<file path="config.mk">
export PLATFORM = asap7
export DESIGN_NAME = mod_counter
export DESIGN_NICKNAME = d
export VERILOG_FILES = /design/src/rtl/counter_pkg.sv /design/src/rtl/tick_gen.sv /design/src/rtl/mod_counter.sv
export SDC_FILE = /design/constraint.sdc
export NUM_CORES = 1
export LEC_CHECK = 0
export ABC_AREA = 0
export BUFFER_PORTS_ARGS = -buffer_cell BUFx4_ASAP7_75t_R
export CORE_AREA = 1.5 1.5 8.4 8.6
export CORNER = WC
export CTS_BUF_LIST = BUFx8_ASAP7_75t_R
export CTS_CLUSTER_SIZE = 12
export DETAILED_ROUTE_END_ITERATION = 10
export DIE_AREA = 0 0 9.9 10.1
export PLACE_DENSITY = 0.84
export SYNTH_ARGS = -nofsm -noshare
export SYNTH_HDL_FRONTEND = slang
export SYNTH_SLANG_ARGS = --single-unit
</file>
<file path="constraint.sdc">
# times in ps, capacitances in fF
create_clock -name clk_i -period 480 [get_ports clk_i]
set_input_delay 72 -clock clk_i [delete_from_list [all_inputs] [get_ports clk_i]]
set_output_delay 72 -clock clk_i [all_outputs]
set_load 1 [all_outputs]
</file>
<file path="src/rtl/counter_pkg.sv">
// Shared types and defaults for the modulo counter and the display/timer blocks that reuse it.
package counter_pkg;

  typedef enum logic {
    WRAP = 1'b0,
    SAT  = 1'b1
  } mode_t;

  localparam int unsigned DEFAULT_WIDTH     = 4;
  localparam int unsigned DEFAULT_TICK_LOG2 = 23;

endpackage

</file>
<file path="src/rtl/tick_gen.sv">
// Free-running prescaler producing a one-cycle clock-enable tick every 2^TICK_LOG2 cycles.
module tick_gen #(
  parameter int unsigned TICK_LOG2 = 23
) (
  input  logic clk_i,
  input  logic rst_ni,
  input  logic clr_i,
  output logic tick_o
);

  // Keep at least one flop so the zero-length case still elaborates; it is trimmed away.
  localparam int unsigned PW = (TICK_LOG2 == 0) ? 1 : TICK_LOG2;

  logic [PW-1:0] presc_q, presc_d;

  always_comb begin
    presc_d = presc_q + PW'(1);
    if (clr_i) begin
      presc_d = '0;
    end
  end

  always_ff @(posedge clk_i or negedge rst_ni) begin
    if (!rst_ni) begin
      presc_q <= '0;
    end else begin
      presc_q <= presc_d;
    end
  end

  assign tick_o = (TICK_LOG2 == 0) ? 1'b1 : (&presc_q);

endmodule

</file>
<file path="src/rtl/mod_counter.sv">
// Up/down modulo counter with load, clear, wrap/saturate modes and a built-in tick prescaler.
module mod_counter
  import counter_pkg::*;
#(
  parameter int unsigned WIDTH     = DEFAULT_WIDTH,
  parameter int unsigned MODULUS   = 16,
  parameter int unsigned TICK_LOG2 = DEFAULT_TICK_LOG2
) (
  input  logic             clk_i,
  input  logic             rst_ni,
  input  logic             clr_i,
  input  logic             en_i,
  input  logic             up_i,
  input  mode_t            mode_i,
  input  logic             load_i,
  input  logic [WIDTH-1:0] load_val_i,
  output logic [WIDTH-1:0] count_o,
  output logic             tc_o,
  output logic             zero_o
);

  localparam logic [WIDTH-1:0] MaxVal = WIDTH'(MODULUS - 1);

  logic             tick;
  logic [WIDTH-1:0] count_q, count_d;
  logic             tc_q, tc_d;

  tick_gen #(
    .TICK_LOG2(TICK_LOG2)
  ) u_tick_gen (
    .clk_i (clk_i),
    .rst_ni(rst_ni),
    .clr_i (clr_i),
    .tick_o(tick)
  );

  // Boundary is tested before the add/subtract so the count never leaves 0..MODULUS-1.
  always_comb begin
    count_d = count_q;
    tc_d    = 1'b0;
    if (clr_i) begin
      count_d = '0;
    end else if (load_i) begin
      count_d = (load_val_i > MaxVal) ? MaxVal : load_val_i;
    end else if (tick && en_i) begin
      if (up_i) begin
        if (count_q == MaxVal) begin
          tc_d = 1'b1;
          if (mode_i == WRAP) begin
            count_d = '0;
          end
        end else begin
          count_d = count_q + WIDTH'(1);
        end
      end else begin
        if (count_q == '0) begin
          tc_d = 1'b1;
          if (mode_i == WRAP) begin
            count_d = MaxVal;
          end
        end else begin
          count_d = count_q - WIDTH'(1);
        end
      end
    end
  end

  always_ff @(posedge clk_i or negedge rst_ni) begin
    if (!rst_ni) begin
      count_q <= '0;
      tc_q    <= 1'b0;
    end else begin
      count_q <= count_d;
      tc_q    <= tc_d;
    end
  end

  assign count_o = count_q;
  assign tc_o    = tc_q;
  assign zero_o  = (count_q == '0);

endmodule
</file>
==> After elaboration in Yosys (flattened, before gate mapping) <==
Index checks and enable logic that the tools add are counted.
{ "totals": {"inputBits": 11, "out_inout_bits": 6, "word_cells": 29, "register_bits": 28} }
{ "op_classes": {"mux": 15, "n_addsub": 3, "reduce_logical": 5, "n_eq_ne": 3} }
{ "op_table": {"columns": ["cell", "count"], "rows": [
  ["4-bit 2-to-1 mux", 8],
  ["23-bit by 1-bit adder with 23-bit output (second input constant)", 1],
  ["23-bit 2-to-1 mux", 1],
  ["23-bit AND reduction", 1],
  ["5-bit != test (second input constant)", 2],
  ["1-bit 2-to-1 mux", 6],
  ["4-bit by 1-bit adder with 4-bit output (second input constant)", 1],
  ["4-bit == test (second input constant)", 1],
  ["4-bit zero test", 1],
  ["4-bit by 1-bit subtractor with 4-bit output (second input constant)", 1],
  ["3-bit AND reduction", 1],
  ["3-bit nonzero test", 1],
  ["1-bit logical AND", 1]
]} }

==> Depth between registers and ports, before layout <==
Gate-level depths: netlist of the first run.
{ "depth": {"depth_word": 6, "ltp_mapped": 6} }

==> Cells and area by module <==
A second synthesis of the first run with hierarchy kept.
{ "hier_totals": {"hier_cells": 152, "hier_area_um2": 23.226} }
{ "modules_own_cells": {"columns": ["mod", "instances", "seq_area_each_um2", "cells_per_inst", "area_per_inst_um2"], "rows": [
  ["tick_gen", 1, 8.719, 107, 17.117],
  ["mod_counter", 1, 1.895, 45, 6.109]
]} }

==> Worst setup path before layout of the first run <==
OpenSTA, ideal clock, no wires.
{ "synth_timing": {"path_kind": "register to register", "from": "register u_tick_gen.presc_q[0]", "to": "register u_tick_gen.presc_q[17]", "required_ps": 446.1, "path_stages_with_launch": 7, "path_buffers": 1, "setup_time_ps": 33.9, "arrival_ps": 446.9, "synth_period_minus_slack_ps": 480.8, "path_slack_ps": -0.8, "path_cell_list": "DFFASRHQNx1 -> OR4x2 -> OR2x2 -> BUFx6f -> OR5x1 -> XOR2x2 -> AND2x2"} }
{ "synth_via": {"elab_chain_cells": 2} }
{ "synth_rtl": {"columns": ["item", "line_no", "rtl"], "rows": [
  ["start: declaration", "tick_gen.sv:14", "logic [PW-1:0] presc_q, presc_d;"],
  ["start signal: assignment", "tick_gen.sv:27", "presc_q <= presc_d;"],
  ["23-bit by 1-bit adder with 23-bit output", "tick_gen.sv:17", "presc_d = presc_q + PW'(1);"],
  ["23-bit 2-to-1 mux", "tick_gen.sv:18", "if (clr_i) begin"],
  ["via u_tick_gen.presc_d[17]", "tick_gen.sv:14", null]
]} }
The timed path passes the listed nets, and every way through them passes these cells.
A chain may end at the register's enable or synchronous reset.

==> Worst setup path in the final report of the first run <==
{ "layout_timing": {"from": "register u_tick_gen.presc_q[9]", "to": "register u_tick_gen.presc_q[22]"} }
Same word-level chain as after synthesis.

==> reports/summary.txt, run 1 <==
status -> completed
final hold vios -> 0
largest area contributor in the netlist -> DFFASRHQNx1
synthesized area -> 23.0 sq um
flops & latches, synth -> 28
Routed WL -> 377 um
simple-gate share of the synthesized area -> 33.0%
Distinct cells, synth -> 29
share of cells above drive strength 1 -> 30.7%
worst slew pin tran -> 107 ps
CP peak stage delay -> 109 ps
post-route cell area -> 28.1 sq um
Die Ht -> 10.1 um
largest net degree at the start of global routing -> 29
post-CTS sizing -> 0
period utilization -> 92.2%
Rows -> 25
CP max stage cell -> DFFASRHQNx1
P_sw -> 24.9 uW
max-cap violations -> 0
Sw Share -> 29.8%
Syn-to-layout area delta -> 22.2%
Placed Area -> 27.6 sq um
top-level port count -> 17
most frequent cells in the layout -> DFFASRHQNx1, TIEHIx1, BUFx4
slew margin rel. -> 66.7%
FF+latch area -> 10.6 sq um
die width -> 9.90 um
Fin Clk Skew -> 2.69 ps
Adder-Cell Fraction of Synth Area -> 0%
setup_tns -> 0 ps
sequential share of the synthesized area -> 46.1%
CP Cell Sequence -> OR4x1 -> OR3x1 -> BUFx2 -> OR3x1 -> XOR2x2 -> AND2x2
Setup crit end kind -> register
Yosys top cell area share -> 46.1%
via count of the first global-routing pass -> 1492
Slew Viols, Final -> 0
register-to-register setup slack -> 37 ps
Power Dens Cells -> 2980 nW/um^2
worst skew pair latency -> 65 ps
crit path launch type -> register
hold-fix buffers at CTS -> 0
Root Driver -> BUFx8
RSZ-0062 raised after global routing -> no
endpoints failing setup -> 0
Arr. time, crit path -> 480 ps
Clock Pin Slew Worst Setup and Hold Paths -> 25 ps
Final ANT Viol Nets -> 0
core box area -> 46.3 sq um
delay-heaviest family, CP -> simple AND/OR/NAND/NOR gates
number of DRC markers in iteration 0 -> 32
static leakage power -> 270 nW
minimum clock period -> 443 ps
clock group share of total power -> 37.9%
H-Tree Depth -> 1
area of the multi-input gates -> 11.5 sq um
filler instances -> 233
kind of critical path -> register to register
vias post-DR -> 1551
Max VDD drop -> 1.12 mV
combinational power share -> 21.6%
Port-buffer cells -> 16
Post-Syn Instances -> 154
wire length per cell -> 1.48 um
largest family of logic cells by synthesized area -> simple AND/OR/NAND/NOR gates
sequential power share -> 40.4%
compound-cell area share of the yosys netlist -> 12.2%
hpwl dp -> 290 um
Worst EP required -> 518 ps
routability cong. -> 0.512
number of diodes -> 0
most frequent CP cell -> OR3x1
fmax -> 2.26 GHz
Total Nets Final -> 218
TritonCTS clock tree -> done
GRT Resource Usage Total -> 4.95%
Vias/cell -> 6.08
DRC viols -> 0
# clock sinks -> 28
drt first pass iters -> 3
synthesized area per cell -> 0.150 sq um
Power Total -> 83.7 uW
Post-CTS Setup Repair Bufs -> 0
effective utilization at floorplan -> 49.8%
wire length of the first global-routing pass -> 650 um
CTS Buffer Depth -> 2
gr ovfl total -> 0
xor-xnor portion of the synthesized cell area -> 4.87%
worst min path class -> input pin to async pin
Synth area leaders -> DFFASRHQNx1, AND3x1, OR3x1
CP bufs+invs -> 1
total clock buffers created by CTS -> 3
Yosys warnings -> 1
crit-path max FO -> 7
internal power -> 58.5 uW
die area -> 100 sq um
-- Yosys cell counts, drive strengths merged --
cell        n
AO21        3
AO22        3
XNOR2       3
NOR2        1
NAND3       3
DFFASRHQN  28
OA211       3
AND3       16
NOR3        1
AOI21       2
AND2        7
OR3        15
AND4        4
OAI21       6
OA21        4
OR4        10
AO31        1
OR2         8
NAND2      14
OR5         1
XOR2        4
TIEHI       1
INV        11
OA31        1
BUF         4
-- cell families after synthesis --
group,after synthesis
DFF,28
AOI/OAI and AO/OA,23
and+or+nand+nor,80
other,1
buffers and inverters,15
xor gates and xnor gates,7
-- registers in the layout, indices dropped and copies added, names as in the netlist --
name / count
count_o: 4
u_tick_gen.presc_q: 23
tc_o: 1
-- final cells by class --
| cell class | count | area share [%] |
|---|---|---|
| inverters | 11 | 1.71 |
| tie cells | 28 | 4.35 |
| clock buffers | 3 | 1.87 |
| flip-flops and latches | 28 | 37.7 |
| well taps | 50 | 5.18 |
| multi-input cells | 110 | 41.0 |
| repair buffers | 25 | 8.19 |
-- metal layers --
metal | vias up | wire length (um) | part of all wire (%) | GRT usage, %
M3 | 73 | 185 | 49 | 9.73
M2 | 843 | 146 | 39 | 11.0
M7 | - | 0 | 0 | 0
M5 | 0 | 20 | 5.3 | 2.21
M4 | 18 | 24 | 6.4 | 1.25
M6 | 0 | 0 | 0 | 0
M1 | 617 | - | - | -
-- through the flow --
| step | std cells | util (%) | setup slack [ps] | hold WS (ps) |
|---|---|---|---|---|
| floorplan | 181 | - | 1.67 | 43.8 |
| global route | 255 | 60.8 | 27.6 | 23.8 |
| CTS | 255 | 60.8 | 39.7 | 22.8 |
| global placement | 252 | 59.7 | 42.1 | 87.4 |
| finish | 255 | 60.8 | 37.3 | 20.5 |
| detailed placement | 252 | 59.7 | 42.1 | 88.7 |
-- final timing paths --
kind	cells past startpoint	startpoint	end
max	6	u_tick_gen.presc_q[9]	u_tick_gen.presc_q[22]
min	1	rst_ni	u_tick_gen.presc_q[2]
max reg2reg	6	u_tick_gen.presc_q[9]	u_tick_gen.presc_q[22]
min reg2reg	1	u_tick_gen.presc_q[19]	u_tick_gen.presc_q[19]
max in group asynchronous	1	rst_ni	u_tick_gen.presc_q[16]
min in group clk_i	3	clr_i	u_tick_gen.presc_q[12]
-- power groups by stage --
| stage | logic (mW) | clock network [mW] | registers, mW |
|---|---|---|---|
| finish | 0.0181 | 0.0318 | 0.0339 |
| CTS | 0.0181 | 0.0323 | 0.0338 |
| global placement | 0.0180 | 0 | 0.0346 |
| floorplan | 0.0114 | 0 | 0.0347 |
| global route | 0.0191 | 0.0343 | 0.0339 |
| detailed placement | 0.0181 | 0 | 0.0346 |
(Power assumes the default switching activity.)
==> run 2, diff against run 1 <==
CTS_CLUSTER_SIZE = 28   (was 12)
GPL_ROUTABILITY_DRIVEN = 0   (was not set)
PLACE_DENSITY = not set   (was 0.84)
PLACE_DENSITY_LB_ADDON = 0.3   (was not set)
==> run 2 against run 1 <==
  * Wire length up 8.0%
  * Hold slack got worse by 1.2 ps
  * Setup slack worse by 2.3 ps
==> reports/summary.txt, run 2 (synthesis gave the netlist of run 1 again) <==
effective utilization at floorplan -> 49.8%
Slew Viols, Final -> 0
Layout Utilization -> 60.8%
minimum clock period -> 445 ps
post-CTS sizing -> 0
Placed Instances -> 252
Total Nets Final -> 218
period utilization -> 92.7%
final hold vios -> 0
core box area -> 46.3 sq um
worst skew pair latency -> 65 ps
slew margin rel. -> 65.3%
total clock buffers created by CTS -> 3
clock group share of total power -> 37.8%
fmax -> 2.25 GHz
RSZ-0062 raised after global routing -> no
WL M4 -> 33 um
M3 wire length -> 201 um
Root Driver -> BUFx8
wire length of the first global-routing pass -> 680 um
Worst EP required -> 516 ps
H-Tree Depth -> 1
Setup crit end kind -> register
post-route cell area -> 28.1 sq um
Max VDD drop -> 1.05 mV
max-cap violations -> 0
worst slew pin tran -> 111 ps
internal power -> 58.5 uW
Syn-to-layout area delta -> 22.1%
static leakage power -> 269 nW
drt first pass iters -> 2
largest net degree at the start of global routing -> 29
share of cells above drive strength 1 -> 30.7%
vias post-DR -> 1642
status -> completed
hpwl dp -> 312 um
die width -> 9.90 um
Die Ht -> 10.1 um
crit-path max FO -> 9
endpoints failing setup -> 0
number of diodes -> 0
Power Total -> 83.9 uW
P_sw -> 25.1 uW
# clock sinks -> 28
die area -> 100 sq um
Post-CTS Setup Repair Bufs -> 0
Layout Cells excl Fill -> 255
gr ovfl total -> 0
worst min path class -> input pin to async pin
kind of critical path -> register to register
Largest Register -> u_tick_gen.presc_q
DRC viols -> 0
Final ANT Viol Nets -> 0
CTS Buffer Depth -> 2
Clock Pin Slew Worst Setup and Hold Paths -> 25 ps
number of DRC markers in iteration 0 -> 19
FF+latch area -> 10.6 sq um
Routed WL -> 407 um
Fin Clk Skew -> 2.69 ps
register-to-register setup slack -> 35 ps
hold-fix buffers at CTS -> 0
Arr. time, crit path -> 481 ps
most frequent cells in the layout -> DFFASRHQNx1, TIEHIx1, BUFx4
Placed Area -> 27.6 sq um
area of the multi-input gates -> 11.5 sq um
Port-buffer cells -> 16
top-level port count -> 17
DRT M2 WL -> 164 um
GRT Resource Usage Total -> 5.14%
combinational power share -> 21.7%
sequential power share -> 40.5%
Rows -> 25
wire length per cell -> 1.60 um
filler instances -> 246
via count of the first global-routing pass -> 1482
Power Dens Cells -> 2980 nW/um^2
crit path launch type -> register
Worst R2R Path Depth -> 6
Vias/cell -> 6.44
TritonCTS clock tree -> done
max FFs per register -> 23
Sw Share -> 29.9%
setup_tns -> 0 ps
-- run 2: power by group through the flow --
| stage | clock, mW | combinational [mW] | sequential [mW] |
|---|---|---|---|
| final | 0.0317 | 0.0182 | 0.0339 |
| after global placement | 0 | 0.0179 | 0.0347 |
| after CTS | 0.0325 | 0.0181 | 0.0339 |
| after detailed placement | 0 | 0.0181 | 0.0347 |
| after global routing | 0.0339 | 0.0191 | 0.0340 |
| after floorplan | 0 | 0.0114 | 0.0347 |
-- run 2: cell type report --
cell class                      instances  share of cell area [%]
Clock buffer                            3                    1.87
Inverter                               11                    1.71
Multi-Input combinational cell        110                    41.0
Sequential cell                        28                    37.7
Tap cell                               50                    5.18
Tie cell                               28                    4.35
Timing Repair Buffer                   25                    8.14
-- run 2: critical path: stages, from the launching register on --
cell	delay [ps]
DFFASRHQNx1	109
OR4x2	78
OR2x2	40
BUFx2	47
OR4x2	77
NAND2x1	20
AND3x1	42
-- run 2: stage by stage --
step,hold WS [ps],worst slack (ps)
detailed placement,88.6,35.6
floorplan,43.8,1.67
CTS,22.5,34.7
global route,21.7,25.0
finish,19.3,35.1
global placement,88.1,43.5
-- run 2: routing by layer --
| layer | track usage, % | share of wire (%) | vias up |
|---|---|---|---|
| M3 | 10.6 | 49 | 104 |
| M5 | 1.40 | 1.7 | 0 |
| M6 | 0 | 0 | 0 |
| M4 | 1.33 | 8.1 | 8 |
| M1 | - | - | 617 |
| M2 | 11.6 | 40 | 913 |
| M7 | 0 | 0 | - |
-- run 2: worst paths after layout --
check	from	end
setup / recovery	u_tick_gen.presc_q[2]	u_tick_gen.presc_q[16]
hold / removal	rst_ni	tc_o
setup reg to reg	u_tick_gen.presc_q[2]	u_tick_gen.presc_q[16]
hold reg to reg	u_tick_gen.presc_q[19]	u_tick_gen.presc_q[19]
max in group asynchronous	rst_ni	u_tick_gen.presc_q[9]
min in group clk_i	clr_i	u_tick_gen.presc_q[12]
==> run 3, diff against run 2 <==
CORE_AREA = 1.5 1.5 8.1 8.3   (was 1.5 1.5 8.4 8.6)
DIE_AREA = 0 0 9.6 9.8   (was 0 0 9.9 10.1)
==> run 3 against run 2 <==
  * Die area down 5.9%
  * Final cell count down 1.2%
  * Register-to-register slack better by 2 ps
  * Sequential share of layout area up 0.18 points
  * Setup slack better by 2.5 ps
  * Hold slack worse by 0.93 ps
  * Critical endpoint is now u_tick_gen.presc_q[17]
  * Largest cell class unchanged
==> reports/summary.txt, run 3 (synthesis gave the netlist of run 1 again) <==
Root Driver -> BUFx8
die area -> 94.1 sq um
wire length per cell -> 1.66 um
wire length of the first global-routing pass -> 681 um
total clock buffers created by CTS -> 3
Clock Pin Slew Worst Setup and Hold Paths -> 28 ps
clock group share of total power -> 39.8%
static leakage power -> 267 nW
Worst EP required -> 519 ps
core box area -> 42.7 sq um
Sw Share -> 31.2%
Placed Instances -> 248
CTS Buffer Depth -> 2
post-CTS sizing -> 0
Largest Register -> u_tick_gen.presc_q
worst min path class -> input pin to async pin
DRC viols -> 0
Vias/cell -> 6.53
crit path launch type -> register
worst r2r src -> u_tick_gen.presc_q[9]
Port-buffer cells -> 16
endpoints failing setup -> 0
area of the multi-input gates -> 11.5 sq um
largest net degree at the start of global routing -> 29
top-level port count -> 17
Arr. time, crit path -> 482 ps
filler instances -> 242
reg2reg end -> u_tick_gen.presc_q[17]
number of diodes -> 0
Rows -> 24
sequential power share -> 39.3%
H-Tree Depth -> 1
status -> completed
period utilization -> 92.2%
Hold Slack -> 18.3 ps
die width -> 9.60 um
GRT Resource Usage Total -> 5.59%
number of DRC markers in iteration 0 -> 38
Power Dens Cells -> 3080 nW/um^2
FF+latch area -> 10.6 sq um
most frequent cells in the layout -> DFFASRHQNx1, TIEHIx1, BUFx4
worst slew pin tran -> 103 ps
final hold vios -> 0
vias post-DR -> 1645
slew margin rel. -> 67.8%
setup_tns -> 0 ps
Slew Viols, Final -> 0
minimum clock period -> 442 ps
Setup crit end kind -> register
register-to-register setup slack -> 38 ps
Post-CTS Setup Repair Bufs -> 0
Max VDD drop -> 1.11 mV
Routed WL -> 418 um
Die Ht -> 9.80 um
P_sw -> 27.0 uW
effective utilization at floorplan -> 54.0%
crit-path max FO -> 4
crit path launch -> u_tick_gen.presc_q[9]
Syn-to-layout area delta -> 21.5%
TritonCTS clock tree -> done
fmax -> 2.26 GHz
RSZ-0062 raised after global routing -> no
via count of the first global-routing pass -> 1540
gr ovfl total -> 0
drt first pass iters -> 3
share of cells above drive strength 1 -> 30.4%
hold-fix buffers at CTS -> 0
Power Total -> 86.3 uW
critical path capture point -> u_tick_gen.presc_q[17]
combinational power share -> 20.9%
Layout Cells excl Fill -> 252
kind of critical path -> register to register
Worst R2R Path Depth -> 5
internal power -> 59.1 uW
Total Nets Final -> 216
Final ANT Viol Nets -> 0
max FFs per register -> 23
max-cap violations -> 0
# clock sinks -> 28
hpwl dp -> 321 um
worst skew pair latency -> 66 ps
Fin Clk Skew -> 3.32 ps
-- run 3: cell types whose count changed in the layout (fill, tap and decap cells not counted), sizes merged --
cell / previous run / this run
BUF: 28 / 26
INV: 11 / 12
-- run 3: cell type report --
| cell class | instances | area share [%] |
|---|---|---|
| clock buffers | 3 | 1.88 |
| clock inverters | 1 | 0.260 |
| inverters | 11 | 1.72 |
| multi-input cells | 110 | 41.2 |
| flip-flops and latches | 28 | 37.9 |
| well taps | 48 | 5.00 |
| tie cells | 28 | 4.38 |
| repair buffers | 23 | 7.66 |
-- run 3: routing by layer --
metal | part of all wire (%) | vias to the layer above | track usage, % | routed length, um
M2 | 36 | 916 | 11.9 | 150
M5 | 3.3 | 0 | 2.11 | 14
M3 | 53 | 101 | 11.6 | 220
M7 | 0 | - | 0 | 0
M1 | - | 614 | - | -
M6 | 0 | 0 | 0 | 0
M4 | 7.7 | 14 | 1.42 | 32
-- run 3: power groups by stage --
stage,Sequential (mW),Clock [mW],Combinational [mW]
5_1_grt,0.0340,0.0361,0.0190
3_5_place_dp,0.0347,0,0.0179
3_3_place_gp,0.0347,0,0.0176
2_1_floorplan,0.0347,0,0.0114
4_1_cts,0.0339,0.0346,0.0180
6_report,0.0339,0.0343,0.0181
-- run 3: worst max-delay path, cell delays in order, from the launching register on --
cell and delay (ps):
DFFASRHQNx1 111, OR4x1 70, OR3x1 51, OR5x1 94, XOR2x2 59, AND2x2 29
-- run 3: per-stage QoR --
step | area, sq um | worst slack (ps) | utilization (%)
CTS | 28.0 | 37.7 | 65.6
floorplan | 24.2 | 1.67 | -
finish | 28.0 | 37.5 | 65.6
global placement | 27.4 | 42.7 | 64.2
detailed placement | 27.4 | 39.2 | 64.2
global route | 28.0 | 26.0 | 65.6
-- run 3: worst min-delay path by stage --
stage                           startpoint                endpoint  cells after the start
floorplan                           rst_ni              count_o[0]                      0
global placement    u_tick_gen.presc_q[19]  u_tick_gen.presc_q[19]                      1
detailed placement  u_tick_gen.presc_q[19]  u_tick_gen.presc_q[19]                      1
CTS                                 rst_ni              count_o[1]                      1
global route                        rst_ni              count_o[1]                      1
finish                              rst_ni              count_o[1]                      1
